File: src/rtl/osiris_arb_pkg.sv
// osiris_arb_pkg: shared state encoding and constants for the Wishbone memory arbiter
package osiris_arb_pkg;
   typedef enum logic [1:0] {IDLE, GNT_M0, GNT_M1} state_t;
   localparam logic [2:0] FUNCT3_WORD = 3'b010;
   localparam logic       M0          = 1'b0;
   localparam logic       M1          = 1'b1;
endpackage

File: src/rtl/wb_timeout_cnt.sv
// wb_timeout_cnt: 8-bit ack-wait counter that flags when the programmed limit is reached
module wb_timeout_cnt (
   input  logic       clk,
   input  logic       rst,
   input  logic       i_en,
   input  logic       i_clr,
   input  logic [7:0] i_limit,
   output logic       o_expired
);
   logic [7:0] r_cnt;
   // Count grant cycles, restarting whenever the grant completes or ends
   always_ff @(posedge clk) begin
      if (rst || i_clr) r_cnt <= '0;
      else if (i_en) r_cnt <= r_cnt + 8'd1;
   end
   assign o_expired = i_en & (r_cnt == i_limit);
endmodule

File: src/rtl/wb_mem_arbiter.sv
// wb_mem_arbiter: round-robin two-master Wishbone arbiter; define WB_ARB_TIMEOUT_EN for the ack-wait timeout
module wb_mem_arbiter
   import osiris_arb_pkg::*;
#(
   parameter int DATA_WIDTH     = 32,
   parameter int ADDR_WIDTH     = 32,
   parameter int TIMEOUT_CYCLES = 255
) (
   input  logic                  clk,
   input  logic                  rst,
   input  logic                  m0_stb_i,
   input  logic                  m0_we_i,
   input  logic [ADDR_WIDTH-1:0] m0_adr_i,
   input  logic [DATA_WIDTH-1:0] m0_dat_i,
   input  logic [2:0]            m0_funct3_i,
   output logic                  m0_ack_o,
   input  logic                  m1_stb_i,
   input  logic                  m1_we_i,
   input  logic [ADDR_WIDTH-1:0] m1_adr_i,
   input  logic [DATA_WIDTH-1:0] m1_dat_i,
   output logic                  m1_ack_o,
   output logic                  s_cyc_o,
   output logic                  s_stb_o,
   output logic                  s_we_o,
   output logic [ADDR_WIDTH-1:0] s_adr_o,
   output logic [DATA_WIDTH-1:0] s_dat_o,
   output logic [2:0]            s_funct3_o,
   input  logic [DATA_WIDTH-1:0] s_dat_i,
   input  logic                  s_ack_i,
   output logic [DATA_WIDTH-1:0] m_dat_o,
   output logic                  o_core_stall,
   output logic                  o_timeout_err
);
   if (TIMEOUT_CYCLES > 255) begin : g_bad_limit
      $error("TIMEOUT_CYCLES must fit the 8-bit wait counter");
   end
   state_t                r_state, w_next;
   logic                  r_last, r_we;
   logic [ADDR_WIDTH-1:0] r_adr;
   logic [DATA_WIDTH-1:0] r_dat;
   logic [2:0]            r_f3;
   logic                  w_busy, w_grant, w_sel, w_ack, w_expired;
   assign w_busy = r_state != IDLE;
`ifdef WB_ARB_TIMEOUT_EN
   localparam logic [7:0] LIMIT = 8'(TIMEOUT_CYCLES);
   logic w_hit, r_terr;
   wb_timeout_cnt u_timeout (
      .clk       (clk),
      .rst       (rst),
      .i_en      (w_busy),
      .i_clr     (~w_busy | s_ack_i | w_expired),
      .i_limit   (LIMIT),
      .o_expired (w_hit)
   );
   assign w_expired = w_hit & ~s_ack_i;
   // Sticky record that some grant was abandoned for lack of an ack
   always_ff @(posedge clk) begin
      if (rst) r_terr <= 1'b0;
      else if (w_expired) r_terr <= 1'b1;
   end
   assign o_timeout_err = r_terr;
`else
   assign w_expired     = 1'b0;
   assign o_timeout_err = 1'b0;
`endif
   assign w_ack = w_busy & (s_ack_i | w_expired);
   // Choose next owner: round-robin from IDLE, or hand straight to the other master on a slave ack
   always_comb begin
      w_grant = 1'b0;
      w_sel   = r_last;
      if (!w_busy) begin
         w_grant = m0_stb_i | m1_stb_i;
         w_sel   = (m1_stb_i & (~m0_stb_i | (r_last == M0))) ? M1 : M0;
      end else if (s_ack_i) begin
         w_sel   = (r_state == GNT_M0) ? M1 : M0;
         w_grant = (w_sel == M1) ? m1_stb_i : m0_stb_i;
      end
      w_next = w_grant ? ((w_sel == M1) ? GNT_M1 : GNT_M0) : (w_ack ? IDLE : r_state);
   end
   // State, last-granted bit and capture of the winning master's request
   always_ff @(posedge clk) begin
      if (rst) begin
         r_state <= IDLE;
         r_last  <= M0;
         r_we    <= 1'b0;
         r_adr   <= '0;
         r_dat   <= '0;
         r_f3    <= '0;
      end else begin
         r_state <= w_next;
         if (w_grant) begin
            r_last <= w_sel;
            r_we   <= (w_sel == M1) ? m1_we_i : m0_we_i;
            r_adr  <= (w_sel == M1) ? m1_adr_i : m0_adr_i;
            r_dat  <= (w_sel == M1) ? m1_dat_i : m0_dat_i;
            r_f3   <= (w_sel == M1) ? FUNCT3_WORD : m0_funct3_i;
         end
      end
   end
   assign s_cyc_o      = w_busy & ~w_expired;
   assign s_stb_o      = w_busy & ~w_expired;
   assign s_we_o       = r_we;
   assign s_adr_o      = r_adr;
   assign s_dat_o      = r_dat;
   assign s_funct3_o   = r_f3;
   assign m0_ack_o     = w_ack & (r_state == GNT_M0);
   assign m1_ack_o     = w_ack & (r_state == GNT_M1);
   assign m_dat_o      = (w_busy & s_ack_i) ? s_dat_i : '0;
   assign o_core_stall = m0_stb_i & ~m0_ack_o;
endmodule
File: config.mk
export PLATFORM = ihp-sg13g2
export DESIGN_NAME = wb_mem_arbiter
export DESIGN_NICKNAME = d
export VERILOG_FILES = /design/src/rtl/osiris_arb_pkg.sv /design/src/rtl/wb_timeout_cnt.sv /design/src/rtl/wb_mem_arbiter.sv
export SDC_FILE = /design/constraint.sdc
export NUM_CORES = 1
export LEC_CHECK = 0
export BUFFER_PORTS_ARGS = -buffer_cell sg13g2_buf_2
export CAP_MARGIN = 20
export CORE_MARGIN = 24
export CORE_UTILIZATION = 45
export DETAILED_ROUTE_END_ITERATION = 10
export PLACE_DENSITY = 0.82
export SETUP_SLACK_MARGIN = 0.3
export SYNTH_ARGS = -nofsm -noshare
export SYNTH_HDL_FRONTEND = slang
export SYNTH_SLANG_ARGS = --single-unit
File: constraint.sdc
create_clock -name clk -period 1.11 [get_ports clk]
set_input_delay 0.111 -clock clk [delete_from_list [all_inputs] [get_ports clk]]
set_output_delay 0.111 -clock clk [all_outputs]
set_load 0.1 [all_outputs]
==> run summary, run 1 <==
The run finished, with violations left. Compared with the post-synthesis result, the final layout area differs by 104%. The initial core utilization was 47.3%. The final clock period utilization by the worst path is 124%. Most common cell after layout, fill and taps aside: sg13g2_buf_2.

The tools report the worst-case clock buffer depth as 2. In this run the vertical extent of the chip is 175 µm. Worst-case hold path end point: s_dat_o[17]. In this run the standard cell core region covers 0.0153 mm². For the worst-skew pair, the clock arrives at the later sink with an insertion delay of 340 ps. The finished layout holds 901 standard cells, fillers aside. Routability-driven placement finished with a final weighted congestion of 0.665. The final max-slew violation count was 0. The logs give 17 for the largest net degree at the start of global routing and 1310 ps for the required time of the critical path. The checks that failed: fanout limit, setup timing. The via count was 6080; the clock transition at the registers of the reported paths was 40 ps.

The mapped netlist covers 0.00725 mm². After synthesis, flip-flops and latches occupy 48.0% of the total area. Averaged over all synthesized cells, the footprint is 15.9 µm². The tools report the category of the worst setup path launch point as a flip-flop. Across the routed clock network, the largest skew measured is 3.80 ps.

The number of synthesized register bits works out to 71. Across every metal layer, demand over resource in global routing totals 13.2%. Synthesis instantiated 25 different standard cells from the library. For this block, the routed nets add up to 38500 µm of wire. Number of synthesis warnings: 1. The worst register-to-register path begins at r_state[0]. For the total DRC errors in the routed layout, the log shows 0. The post-route netlist has 53.6% of its cells at a drive strength greater than 1.

For this run, the top clock speed supported by timing is 727 MHz. Of all nets on the critical path, the largest fanout is 8. For the worst-case vdd ir drop, the log shows 13.2 mV. In this run the tightest slew margin relative to its limit is 90.4%. The number of instances in the placed design was 822. In the synthesized netlist the dominant register cell turns out to be sg13g2_dfrbpq_1. Using the TritonRoute via totals, the vias-per-cell ratio works out to 6.75. The number of search-and-repair iterations in the first detailed-routing pass was 5; the number of hold violations in the final report was 0. Count of clock tree sinks: 71. Number of cells on the worst reg-to-reg path: 10. The number of global-route vias before repair was 5056. Setup violations remaining at the end of the flow were counted as 106. The post-route antenna net violation count is 0.

The worst hold path begins at m1_dat_i[17]. Setup repair after global routing could not meet its margin everywhere. The analysis attributes to cell leakage a power of 296 nW. The tool flagged a number of max-cap violations equal to 0.

The number of antenna violations at the first check in global routing came out at 0. The endpoint identified for the worst register-to-register timing path is s_dat_o[23]. The library cells used most frequently in the layout, excluding fill and tap cells, are sg13g2_buf_2 (184), sg13g2_buf_8 (105), sg13g2_tiehi (71).

TritonCTS built the clock tree. The run gives 1570 ps as the arrival time of the worst setup path. The transition time at the pin with the least slew margin was 242 ps; the global-route wire length before repair was 43700 µm.

On the final layout, the worst hold slack is 15.6 ps. The number of max-fanout violations in the final report came out at 1. The critical path in this run is classified as reg -> reg. The worst setup path is captured at a flip-flop. The logs give 276 for the I/O pin count and 22300 µm for the detailed-placement wirelength estimate. The die covers 0.0306 mm². The cell chosen for the clock root was sg13g2_buf_4.

Clock tree synthesis inserted a total of 17 buffers. The die span in x works out to 175 µm. For the flop-to-flop setup slack, the log shows -270 ps. The run gives 4 as the number of H-tree branching levels. The count of input and output buffers is 274. The first-iteration detailed-routing DRC count was 658; the number of antenna repair diodes was 0.

The kind of path behind the tightest hold check is in -> reg. The cell count after synthesis came out at 455. The worst hold path was traced through 3 stages. The tools report the worst setup margin as -266 ps. The power density of the placed cells is 653 mW/mm². After the last flow step, the layout net total stands at 1059.

For the finished layout, the period the worst path requires is 1380 ps. The setup slack at placement came out at -67.9 ps. For this run the aggregate overflow at the end of global routing stands at 0. Dividing the detail-routed wire length by the instance count gives 42.7 µm.

The total number of tap cells was 0. The tools report the number of standard-cell rows in the floorplan as 32.
## logic make-up (layout without fill, tap and decap cells)
group | after synthesis | count (layout) | synth area share [%]
DFF | 71 | 71 | 48.0
buffers and inverters | 56 | 432 | 9.31
AOI/OAI and AO/OA | 138 | 138 | 18.9
and+or+nand+nor | 188 | 188 | 23.6
other | 2 | 72 | 0.200
## final cells by class
type | instances | area (µm²)
flip-flops and latches | 71 | 3590
repair buffers | 397 | 6890
fillers | 188 | 515
tie cells | 72 | 523
multi-input cells | 326 | 3290
clock buffers | 22 | 428
inverters | 4 | 36.3
clock inverters | 9 | 49.0
## metal layers
layer	vias to the layer above	routed length (µm)	global-route usage, %
Metal1	2485	-	-
Metal2	3018	18700	34.6
Metal3	575	15500	19.3
Metal4	2	4280	0.549
Metal5	-	7	0
## worst max path at each step
| stage | slack [ps] | startpoint | depth (start not counted) | endpoint |
|---|---|---|---|---|
| finish | -270 | r_state[0] | 10 | s_dat_o[23] |
| global route | -310 | r_state[0] | 10 | s_dat_o[23] |
| CTS | -150 | r_state[0] | 6 | m_dat_o[26] |
| detailed placement | -70 | r_state[1] | 6 | s_adr_o[11] |
| global placement | 40 | r_state[1] | 6 | s_dat_o[27] |
| floorplan | -160 | r_state[0] | 3 | o_core_stall |
## critical path: stages (launching register included)
cell             delay [ps]
sg13g2_dfrbpq_2         200
sg13g2_nor2_2            50
sg13g2_buf_1             70
sg13g2_buf_2             80
sg13g2_buf_8             80
sg13g2_o21ai_1          160
sg13g2_buf_2            150
sg13g2_buf_16            90
sg13g2_buf_16            70
sg13g2_nand3_1          150
sg13g2_a21oi_1          130
## registers in the layout, summed over array words and instances, names as in the netlist
| register | cells |
|---|---|
| s_funct3_o | 3 |
| s_dat_o | 32 |
| s_adr_o | 32 |
| r_state | 2 |
| s_we_o | 1 |
| r_last | 1 |
## per-stage QoR
stage,util (%),power [mW],TNS (ps),cell area (µm²)
global placement,75.3,6.40,0,11500
CTS,90.6,9.01,-5620,13900
detailed placement,75.3,6.46,-500,11500
floorplan,-,5.75,-160,8110
finish,96.6,9.67,-16740,14800
global route,96.6,9.89,-23200,14800
## report_power, final
group          total (mW)  internal, mW  switching (mW)
clock network        2.00          1.16           0.834
logic                3.70          1.64            2.05
registers            3.98          3.82           0.159
## synthesized netlist by cell type (all sizes together), types with 2 or more instances
library cell   n  area [µm²]
inv            4        21.8
a21oi         71         644
nor2           6        47.2
nand2          3        25.4
a22oi         65         705
dfrbpq        71        3480
buf           52         653
nor3           6        54.4
nand2b         2        23.6
nand3         69         626
and2          99         898
## timing repair
item	4_1_cts	5_1_grt
hold buffers	12	5
setup endpoints to repair	176	171
pin swaps	50	71
endpoints found under the hold margin	14	5
gates resized for setup	211	117
setup buffers	18	13
(Power assumes the default switching activity.)
==> run 2, diff against run 1 <==
ABC_AREA = 1   (was not set)
PLACE_DENSITY = 0.8   (was 0.82)
SETUP_SLACK_MARGIN = 0.4   (was 0.3)
==> run 2 against run 1 <==
Against the previous run:
- the flow now stops in 5_1_grt
- synthesized area rose by 6.5%
- synthesized cell count is 29% higher
==> run summary, run 2 <==
The initial core utilization came out at 46.0% (-1.3 points). When the global-route repair_timing finished, the worst setup path ended at m_dat_o[20]. The most common flop cell mapped by yosys was sg13g2_dfrbpq_1.

Number of distinct library cell variants in the gate-level netlist after synthesis: 17 (-32%). Per-instance average area after synthesis: 13.2 µm² (-17%). The tool reported: "[ERROR DPL-0038] Utilization greater than 100%, impossible to legalize". The number of buffers created by CTS is 17 (unchanged), and the number of instances in the placed design is 959 (+17%). In this run the clock root is driven by a sg13g2_buf_4. The run gives -136 ps (-68.3 ps) as the setup slack at placement. The count of input and output buffers works out to 274 (unchanged). The tools report the number of H-tree branching levels as 4 (unchanged). Entering global routing, the biggest net connects 17 pins. The I/O pin count was 276 (unchanged). The floorplan die height was 179 µm (+2.3%). For the fraction of the yosys area taken by sequential cells, the log shows 45.0% (-2.9 points). The synthesized area is 0.00773 mm² (+6.5%). The run stopped with a tool error. Ranked by total cell area, the synthesized netlist is headed by sg13g2_dfrbpq_1 (45%), sg13g2_nand2_1 (26%), sg13g2_a21oi_1 (8.2%). The share of the synthesized area in the top cell type is 45.0% (-2.9 points). The tools report the last stage the flow got to as 5_1_grt. After synthesis, the most frequently instantiated cells are sg13g2_nand2_1 (274), sg13g2_dfrbpq_1 (71), sg13g2_a21oi_1 (70).

The number of synthesized register bits is 71 (unchanged), and the worst-case clock buffer depth is 2 (unchanged). The number of standard-cell rows in the floorplan was 34 (+6.3%). The run gives 71 (unchanged) as the count of clock tree sinks. The tools report the cell count after synthesis as 585 (+29%). The cell type with the largest total area after synthesis was sg13g2_dfrbpq_1. For the number of synthesis warnings, the log shows 1 (unchanged). For the placer congestion estimate, the log shows 0.586 (-12%). The die span in x is 179 µm (+2.3%). After the last repair the worst path ends at an output port. The detailed-placement wirelength estimate is 22400 µm (+0.41%).

The library cell with the highest instance count after synthesis was sg13g2_nand2_1.
[run 2: changes by cell type after synthesis, sizes merged, moves of 2 or more]
| cell | previous run | this run |
|---|---|---|
| nor2 | 6 | 8 |
| and2 | 99 | 0 |
| nand2 | 3 | 275 |
| inv | 4 | 6 |
| a22oi | 65 | 0 |
| nand3 | 69 | 67 |
| nor3 | 6 | 2 |
| nand2b | 2 | 0 |
| nor2b | 1 | 33 |
[run 2: cells by family after synthesis]
| kind of cell | Yosys count | share of synthesized area, % |
|---|---|---|
| simple gates | 385 | 38.7 |
| buf+inv | 57 | 7.87 |
| other cells | 2 | 0.188 |
| flops | 71 | 45.0 |
| compound gates | 70 | 8.22 |
[run 2: through the flow]
stage	utilization, %	hold WS, ps	instance area, µm²
floorplan	-	216	8450
global placement	73.6	287	12300
detailed placement	73.6	293	12400
CTS	97.0	7.52	16300
[run 2: what timing repair did]
action                                  CTS
cloned                                    0
gates resized for setup                 420
pin swaps                                27
endpoints found under the setup margin  176
hold buffers                              3
setup buffers                            62
hold endpoints to repair                  3
==> run 3, diff against run 2 <==
CORE_UTILIZATION = 30   (was 45)
PLACE_DENSITY = not set   (was 0.8)
PLACE_DENSITY_LB_ADDON = 0.15   (was not set)
SETUP_SLACK_MARGIN = not set   (was 0.4)
==> run 3 against run 2 <==
Against the previous run:
- the flow now finishes, with violations (fanout limit, setup timing)
- synthesized area stayed put
- synthesized cell count stayed put
==> run summary, run 3 <==
The run finished, with violations left. The checks that failed: fanout limit, setup timing. The commonest cells after synthesis are sg13g2_nand2_1 (274), sg13g2_dfrbpq_1 (71), sg13g2_a21oi_1 (70). For the initial core utilization, the log shows 31.1% (-15 points). The post-placement cell area came out at 0.0126 mm² (+1.8%).

The worst-case clock buffer depth came out at 2 (unchanged). The number of synthesis warnings was 1 (unchanged). The floorplan step defined a core boundary enclosing 0.0248 mm². Of the total power, registers draw 27.1%. The logs give 0 for the sum of overflow across all layers after global routing and 585 (unchanged) for the cell count after synthesis. For this run, the leading register cell type out of synthesis is sg13g2_dfrbpq_1.

The share of total power in the clock network is 18.9%, and the Metal4 track demand over resource is 0%. The number of distinct library cell variants in the gate-level netlist after synthesis came out at 17 (unchanged). The critical path is of the reg -> reg type. The total number of tap cells came out at 0.

For the count of clock tree sinks, the log shows 71 (unchanged). In this run the worst hold path is classified as in -> reg. TritonCTS built the clock tree. The share of the synthesized area in the top cell type works out to 45.0% (unchanged). For this design the static power due to leakage is 757 nW.

Timing would allow up to 806 MHz. 0 antenna diodes ended up in the layout. The tools report the kind of capture point of the worst setup path as a flip-flop. Clock-pin slew was measured on the worst setup and hold paths at 30 ps. The root buffer cell chosen for the clock tree is sg13g2_buf_8. The startpoint identified for the worst hold timing path is m1_adr_i[23]. Relative to the synthesized area, the layout overhead comes to 103%. The synthesized area is 0.00773 mm² (unchanged), and the number of search-and-repair iterations in the first detailed-routing pass is 4.

Headroom to the max-slew limit came out at 90.5%. Internal power comes to 10.3 mW. STA classifies the critical path startpoint as a flip-flop.

Once detail routing completed, the nets flagged for antenna violations numbered 0. Sorting the synthesized cells by area gives the leading types as sg13g2_dfrbpq_1 (45%), sg13g2_nand2_1 (26%), sg13g2_a21oi_1 (8.2%). In this run, the combinational gates consume 54.0% of the power. The layout cell share with drive strength beyond 1 works out to 55.9%. The largest incremental delay on the critical path is 190 ps. By instance count, the cell type seen most on the critical path is sg13g2_buf_16. After global routing, the most crowded layer is Metal2. Data on the critical path arrives at its endpoint at 1410 ps. The logs give 1286 for the fill cell total of the finished layout and 276 (unchanged) for the I/O pin count. In this run the worst setup path begins at r_state[1]. The detailed-placement wirelength estimate was 22600 µm (+0.92%). Dividing the detail-routed wire length by the instance count gives 27.7 µm. The count of input and output buffers is 274 (unchanged), and the transition time at the pin with the least slew margin is 238 ps.

Entering global routing, the biggest net connects 17 pins. The first global-routing pass estimated 39300 µm of wire. For the number of antenna violations at the first check in global routing, the log shows 0.

The logs give 1 for the number of max-fanout violations in the final report and 5265 for the number of global-route vias before repair. Dividing the detail-routed via count by the number of cells gives 4.90. The logs give 21.8% for the global routing usage on Metal2 and 12.3% for the Metal3 usage in global routing. Net switching is 37.1% of the power.

Between clock sinks in the finished design, the worst skew comes to 2.48 ps. The routed layout has 5065 vias. The number of buffers created by CTS is 17 (unchanged). The run gives -131 ps as the worst setup margin. The library cell with the highest instance count after synthesis is sg13g2_nand2_1. The placer congestion estimate is 0.577 (-1.5%). The final max-slew violation count is 0, and the number of standard-cell rows in the floorplan is 41 (+21%).

The cell type of the slowest stage on the worst timing path was sg13g2_dfrbpq_2. The switching power summed over all nets was 6.04 mW; the required time of the critical path was 1280 ps. Cell depth of the worst hold path: 5.

The largest fanout of any net on the critical path was 7; the power density of the placed cells was 1040 mW/mm². Of all cell types, the one taking the most synthesized area is sg13g2_dfrbpq_1. The number of cells on the worst reg-to-reg path is 11.

The minimum clock period after layout works out to 1240 ps. The floorplan die height came out at 208 µm (+16%). In this design, the largest share of critical-path delay is due to buffers and inverters. Across every metal layer, demand over resource in global routing totals 8.27%.

The critical path goes through nor2_2 > buf_2 > nand3_1 > buf_2 > buf_16 > buf_16 > buf_16 > nand3_1 > nand2_1 > nand2_2 > a21oi_2. The final clock period utilization by the worst path is 112%. The die span in x is 208 µm (+16%). The startpoint of the lowest-slack register-to-register path is r_state[1].

The fraction of the yosys area taken by sequential cells was 45.0% (unchanged); the first-iteration detailed-routing DRC count was 197. The number of buffers and inverters on the critical path is 5. The number of synthesized register bits is 71 (unchanged), and the number of hold violations in the final report is 0.

Setup violations remaining at the end of the flow were counted as 105. The overall power was 16.3 mW. The setup slack at placement is -74.0 ps (+62.3 ps).

For hold timing, the worst endpoint is s_adr_o[23]. The run gives 0.0435 mm² as the die area. Leaving out fill and tap cells, the most frequent cell in the layout is sg13g2_buf_2.

The number of H-tree branching levels was 4 (unchanged); the per-instance average area after synthesis was 13.2 µm² (unchanged). The clock reaches the later pin of the worst-skew pair after 290 ps. Setup repair after global routing could not meet its margin everywhere. The run gives 28600 µm as the aggregate routed wire length.

Across all register-to-register paths, the minimum setup slack is -130 ps. The max-capacitance violation count is 0. After routing the design area is 0.0157 mm². The net count of the finished layout is 1196.

The endpoint identified for the worst register-to-register timing path is s_dat_o[3]. For this run, design rule violations remaining after detail routing come to 0. Across the VDD grid, the largest voltage drop is 30.0 mV.

In the layout the commonest cells are sg13g2_buf_2 (261), sg13g2_nand2_1 (167), sg13g2_nand2_2 (108).
## run 3: cell counts after synthesis
Identical to the previous run, type by type.
## run 3: cell families (layout without fill, tap and decap cells)
| kind of cell | Yosys count | count (layout) | share of synthesized area (%) |
|---|---|---|---|
| buf+inv | 57 | 435 | 7.87 |
| compound gates | 70 | 70 | 8.22 |
| simple gates | 385 | 385 | 38.7 |
| other cells | 2 | 72 | 0.188 |
| flops | 71 | 71 | 45.0 |
## run 3: layout make-up
class,count,area [µm²],area share [%]
clock buffer,17,749,4.78
clock inverter,9,49.0,0.312
inverter,6,54.4,0.347
multi-input combinational,455,4370,27.8
sequential,71,3480,22.2
tie,72,523,3.33
timing repair buffer,403,6460,41.2
## run 3: power by group through the flow
| stage | combinational (mW) | clock, mW | sequential, mW |
|---|---|---|---|
| 2_1_floorplan | 2.46 | 0 | 6.21 |
| 3_3_place_gp | 6.62 | 0 | 4.44 |
| 3_5_place_dp | 6.61 | 0 | 4.45 |
| 4_1_cts | 7.71 | 3.13 | 4.42 |
| 5_1_grt | 9.23 | 3.24 | 4.47 |
| 6_report | 8.80 | 3.08 | 4.43 |
## run 3: tightest hold or removal path, cell delays in order
cell	delay, ps
sg13g2_buf_2	60
sg13g2_nand2_1	30
sg13g2_nand2_1	40
sg13g2_nand2_1	30
sg13g2_a21oi_1	50
## run 3: how the worst max path moves through the flow
| stage | end | slack, ps | cells past startpoint |
|---|---|---|---|
| 6_report | s_dat_o[3] | -130 | 11 |
| 5_1_grt | s_adr_o[8] | -200 | 12 |
| 4_1_cts | m_dat_o[17] | -110 | 9 |
| 3_5_place_dp | s_adr_o[26] | -70 | 11 |
| 3_3_place_gp | s_dat_o[3] | -60 | 10 |
| 2_1_floorplan | m_dat_o[11] | -290 | 5 |
## run 3: metal layers
| metal | vias up | wire length (µm) | part of all wire (%) |
|---|---|---|---|
| Metal1 | 2741 | - | - |
| Metal5 | - | 0 | 0 |
| Metal3 | 67 | 11300 | 40 |
| Metal4 | 0 | 404 | 1.4 |
| Metal2 | 2257 | 16800 | 59 |
## run 3: through the flow
step                      cells  util, %  TNS (ps)  hold WS (ps)
after floorplan             655        -     -8060           221
after global placement      979     50.6     -1540           289
after detailed placement    979     50.6     -2120           291
after CTS                  1023     58.4     -5460          47.3
after global routing       1033     63.1    -15830          56.0
final                      1033     63.1     -8290          70.2
## run 3: timing repair
item                                    4_1_cts  5_1_grt
setup buffers                                17       11
endpoints found under the hold margin         5        0
gates resized for setup                     133      173
endpoints found under the setup margin       96      108
hold buffers                                  4        0
pin swaps                                    34       89
==> run 4, diff against run 3 <==
PLACE_DENSITY = 0.62   (was not set)
PLACE_DENSITY_LB_ADDON = not set   (was 0.15)
==> run 4 against run 3 <==
Against the previous run:
- the run still ends with fanout limit, setup timing unresolved
- hold slack worse by 12 ps
- total power is 2.4% lower
- via count is 1.4% lower
- routed wire length is 0.48% higher
- critical path depth stayed put
- combinational power is 4.7% lower
- global-route usage is 0.12 points higher
- clock-buffer cell count stayed put
- sequential cell count stayed put
- largest cell class unchanged
==> run summary, run 4 (synthesized netlist as in run 3, its figures left out) <==
The flow ran to the end, but the final reports show violations. The checks that failed: fanout limit, setup timing. Setup repair after global routing could not meet its margin everywhere.

Routed wire length per instance: 28.1 µm (+1.7%). The number of antenna violations at the first check in global routing was 0 (unchanged); the first-iteration detailed-routing DRC count was 214 (+8.6%). The number of buffers created by CTS came out at 17 (unchanged).

The tree is rooted in a sg13g2_buf_8. The worst-case clock buffer depth is 2 (unchanged). The via count normalized by instance count was 4.89 (-0.26%); the largest clock skew in the final design was 4.89 ps (+2.41 ps). The total number of tap cells was 0 (unchanged); the leakage component of the power was 766 nW (+1.2%). Leaving out fill and tap cells, the most frequent cells in the layout are sg13g2_buf_2 (257), sg13g2_nand2_2 (166), sg13g2_nand2_1 (109). The detailed-placement wirelength estimate came out at 22700 µm (+0.41%). The via count was 4993 (-1.4%); the I/O pin count was 276 (unchanged). The placer congestion estimate was 0.568 (-1.6%).

The number of global-route vias before repair came out at 5338 (+1.4%). Number of standard-cell rows in the floorplan: 41 (unchanged). For the max-capacitance violation count, the log shows 0 (unchanged).

The maximum clock frequency was 814 MHz (+1.0%). The flop-to-flop setup slack came out at -120 ps (about the same). Total of endpoints with negative setup slack in the final report: 104 (-0.95%). The layout cell share with drive strength beyond 1 was 62.3% (+6.4 points). The post-route antenna net violation count is 0 (unchanged).

The sum of overflow across all layers after global routing was 0 (unchanged). Total global-route track usage: 8.38% (+0.12 points). TritonCTS built the clock tree. The accumulated negative setup slack came out at -7080 ps (+1210 ps). The core area came out at 0.0248 mm² (unchanged).

The count of input and output buffers was 274 (unchanged). The largest net degree at the start of global routing is 17 (unchanged), and the number of antenna repair diodes is 0 (unchanged). The run gives 1400 ps (about the same) as the arrival time of the worst setup path. The logs give 0 (unchanged) for the final max-slew violation count and 1319 (+2.6%) for the fill cell total of the finished layout.

The kind of capture point of the worst setup path was a flip-flop. The power density of the placed cells came out at 1040 mW/mm² (+0.32%). The kind of path behind the tightest hold check was in -> reg.

The initial core utilization is 31.1% (unchanged), and the setup slack at placement is -56.2 ps (+17.8 ps). Transition time at the pin with the least slew margin: 246 ps (+8.26 ps). The aggregate routed wire length was 28700 µm (+0.48%); the area overhead of the layout relative to synthesis was 97.6%. The logs give 300 ps (about the same) for the clock latency reported for the late side of the worst-skew pair and 71 (unchanged) for the count of clock tree sinks. The run gives 968 (-1.1%) as the number of instances in the placed design.

Required time of the critical path: 1280 ps (about the same). The number of search-and-repair iterations in the first detailed-routing pass came out at 4 (unchanged). Clock transition at the registers of the reported paths: 30 ps (about the same). The global-route wire length before repair is 39400 µm (+0.29%). The worst setup path is launched from a flip-flop. Worst-case vdd ir drop: 35.5 mV (+18%).

The number of max-fanout violations in the final report was 1 (unchanged). The number of hold violations in the final report is 0 (unchanged). The run gives 0.0122 mm² (-2.7%) as the post-placement cell area.

For the total DRC errors in the routed layout, the log shows 0 (unchanged). The run gives 0.0435 mm² (unchanged) as the die area. The floorplan die height came out at 208 µm (unchanged). Number of H-tree branching levels: 4 (unchanged). The number of nets in the layout came out at 1184 (-1.0%). Die span in x: 208 µm (unchanged). The worst-case headroom to the max-slew limit is 90.2% (-0.33 points). The minimum clock period after layout is 1230 ps (-12.6 ps).

The final clock period utilization by the worst path is 111% (-1.1 points), and the largest fanout of any net on the critical path is 6 (-1). For the worst setup margin, the log shows -118 ps (+12.6 ps). The final standard cell count with taps included and fillers excluded was 1021 (-1.2%). The post-route cell area came out at 0.0153 mm² (-2.7%). The worst setup path is of the reg -> reg kind. Leaving out fill and tap cells, the most frequent cell in the layout is sg13g2_buf_2.
## run 4: cell types whose count changed in the layout (fill, tap and decap cells not counted), moves of 4 or more
cell            change
sg13g2_a21oi_1     -16
sg13g2_a21oi_2     +16
sg13g2_buf_16      -18
sg13g2_buf_2        -4
sg13g2_buf_4        +5
sg13g2_nand2_1     -58
sg13g2_nand2_2     +58
## run 4: path summary, 6_finish.rpt
kind	startpoint	endpoint	cells past startpoint
max reg2reg	r_state[1]	s_dat_o[14]	11
min	m1_adr_i[21]	s_adr_o[21]	5
max	r_state[1]	s_dat_o[14]	11
min reg2reg	s_dat_o[9]	s_dat_o[9]	2
## run 4: final cells by class
type | instances | area, µm² | area share (%)
sequential | 71 | 3480 | 22.8
multi-input combinational | 455 | 4660 | 30.5
clock inverter | 9 | 49.0 | 0.321
clock buffer | 17 | 749 | 4.91
timing repair buffer | 391 | 5750 | 37.7
tie | 72 | 523 | 3.42
inverter | 6 | 47.2 | 0.309
## run 4: stage by stage
step	power [mW]	hold slack (ps)	util (%)
finish	15.9	58.7	61.4
global route	16.6	27.4	61.4
CTS	15.2	6.41	58.0
detailed placement	10.9	294	49.3
global placement	10.8	288	49.2
floorplan	8.67	221	-
## run 4: critical path, cell delays in order (launching register included)
cell and delay [ps]:
sg13g2_dfrbpq_2 190, sg13g2_buf_2 90, sg13g2_nand2_1 60, sg13g2_nand3_1 170, sg13g2_buf_2 140, sg13g2_buf_16 90, sg13g2_buf_16 80, sg13g2_buf_16 70
sg13g2_nand3_1 40, sg13g2_nand2_1 60, sg13g2_nand2_1 50, sg13g2_a21oi_2 50
## run 4: timing repair
action | 4_1_cts | 5_1_grt
resized for setup | 219 | 137
endpoints found under the hold margin | 2 | 1
pin swaps | 56 | 65
setup buffers | 16 | 9
hold buffers | 2 | 1
endpoints found under the setup margin | 98 | 108
## run 4: where the power goes
part	internal, mW	total, mW	switching (mW)
clock	2.18	3.11	0.934
combinational	3.40	8.39	4.99
sequential	4.23	4.42	0.189
## run 4: routing by layer
layer / global-route usage (%) / vias to the layer above / wire length (µm)
Metal5: 0 / - / 0
Metal3: 13.2 / 63 / 12000
Metal2: 20.8 / 2210 / 16000
Metal1: - / 2720 / -
Metal4: 0.348 / 0 / 705
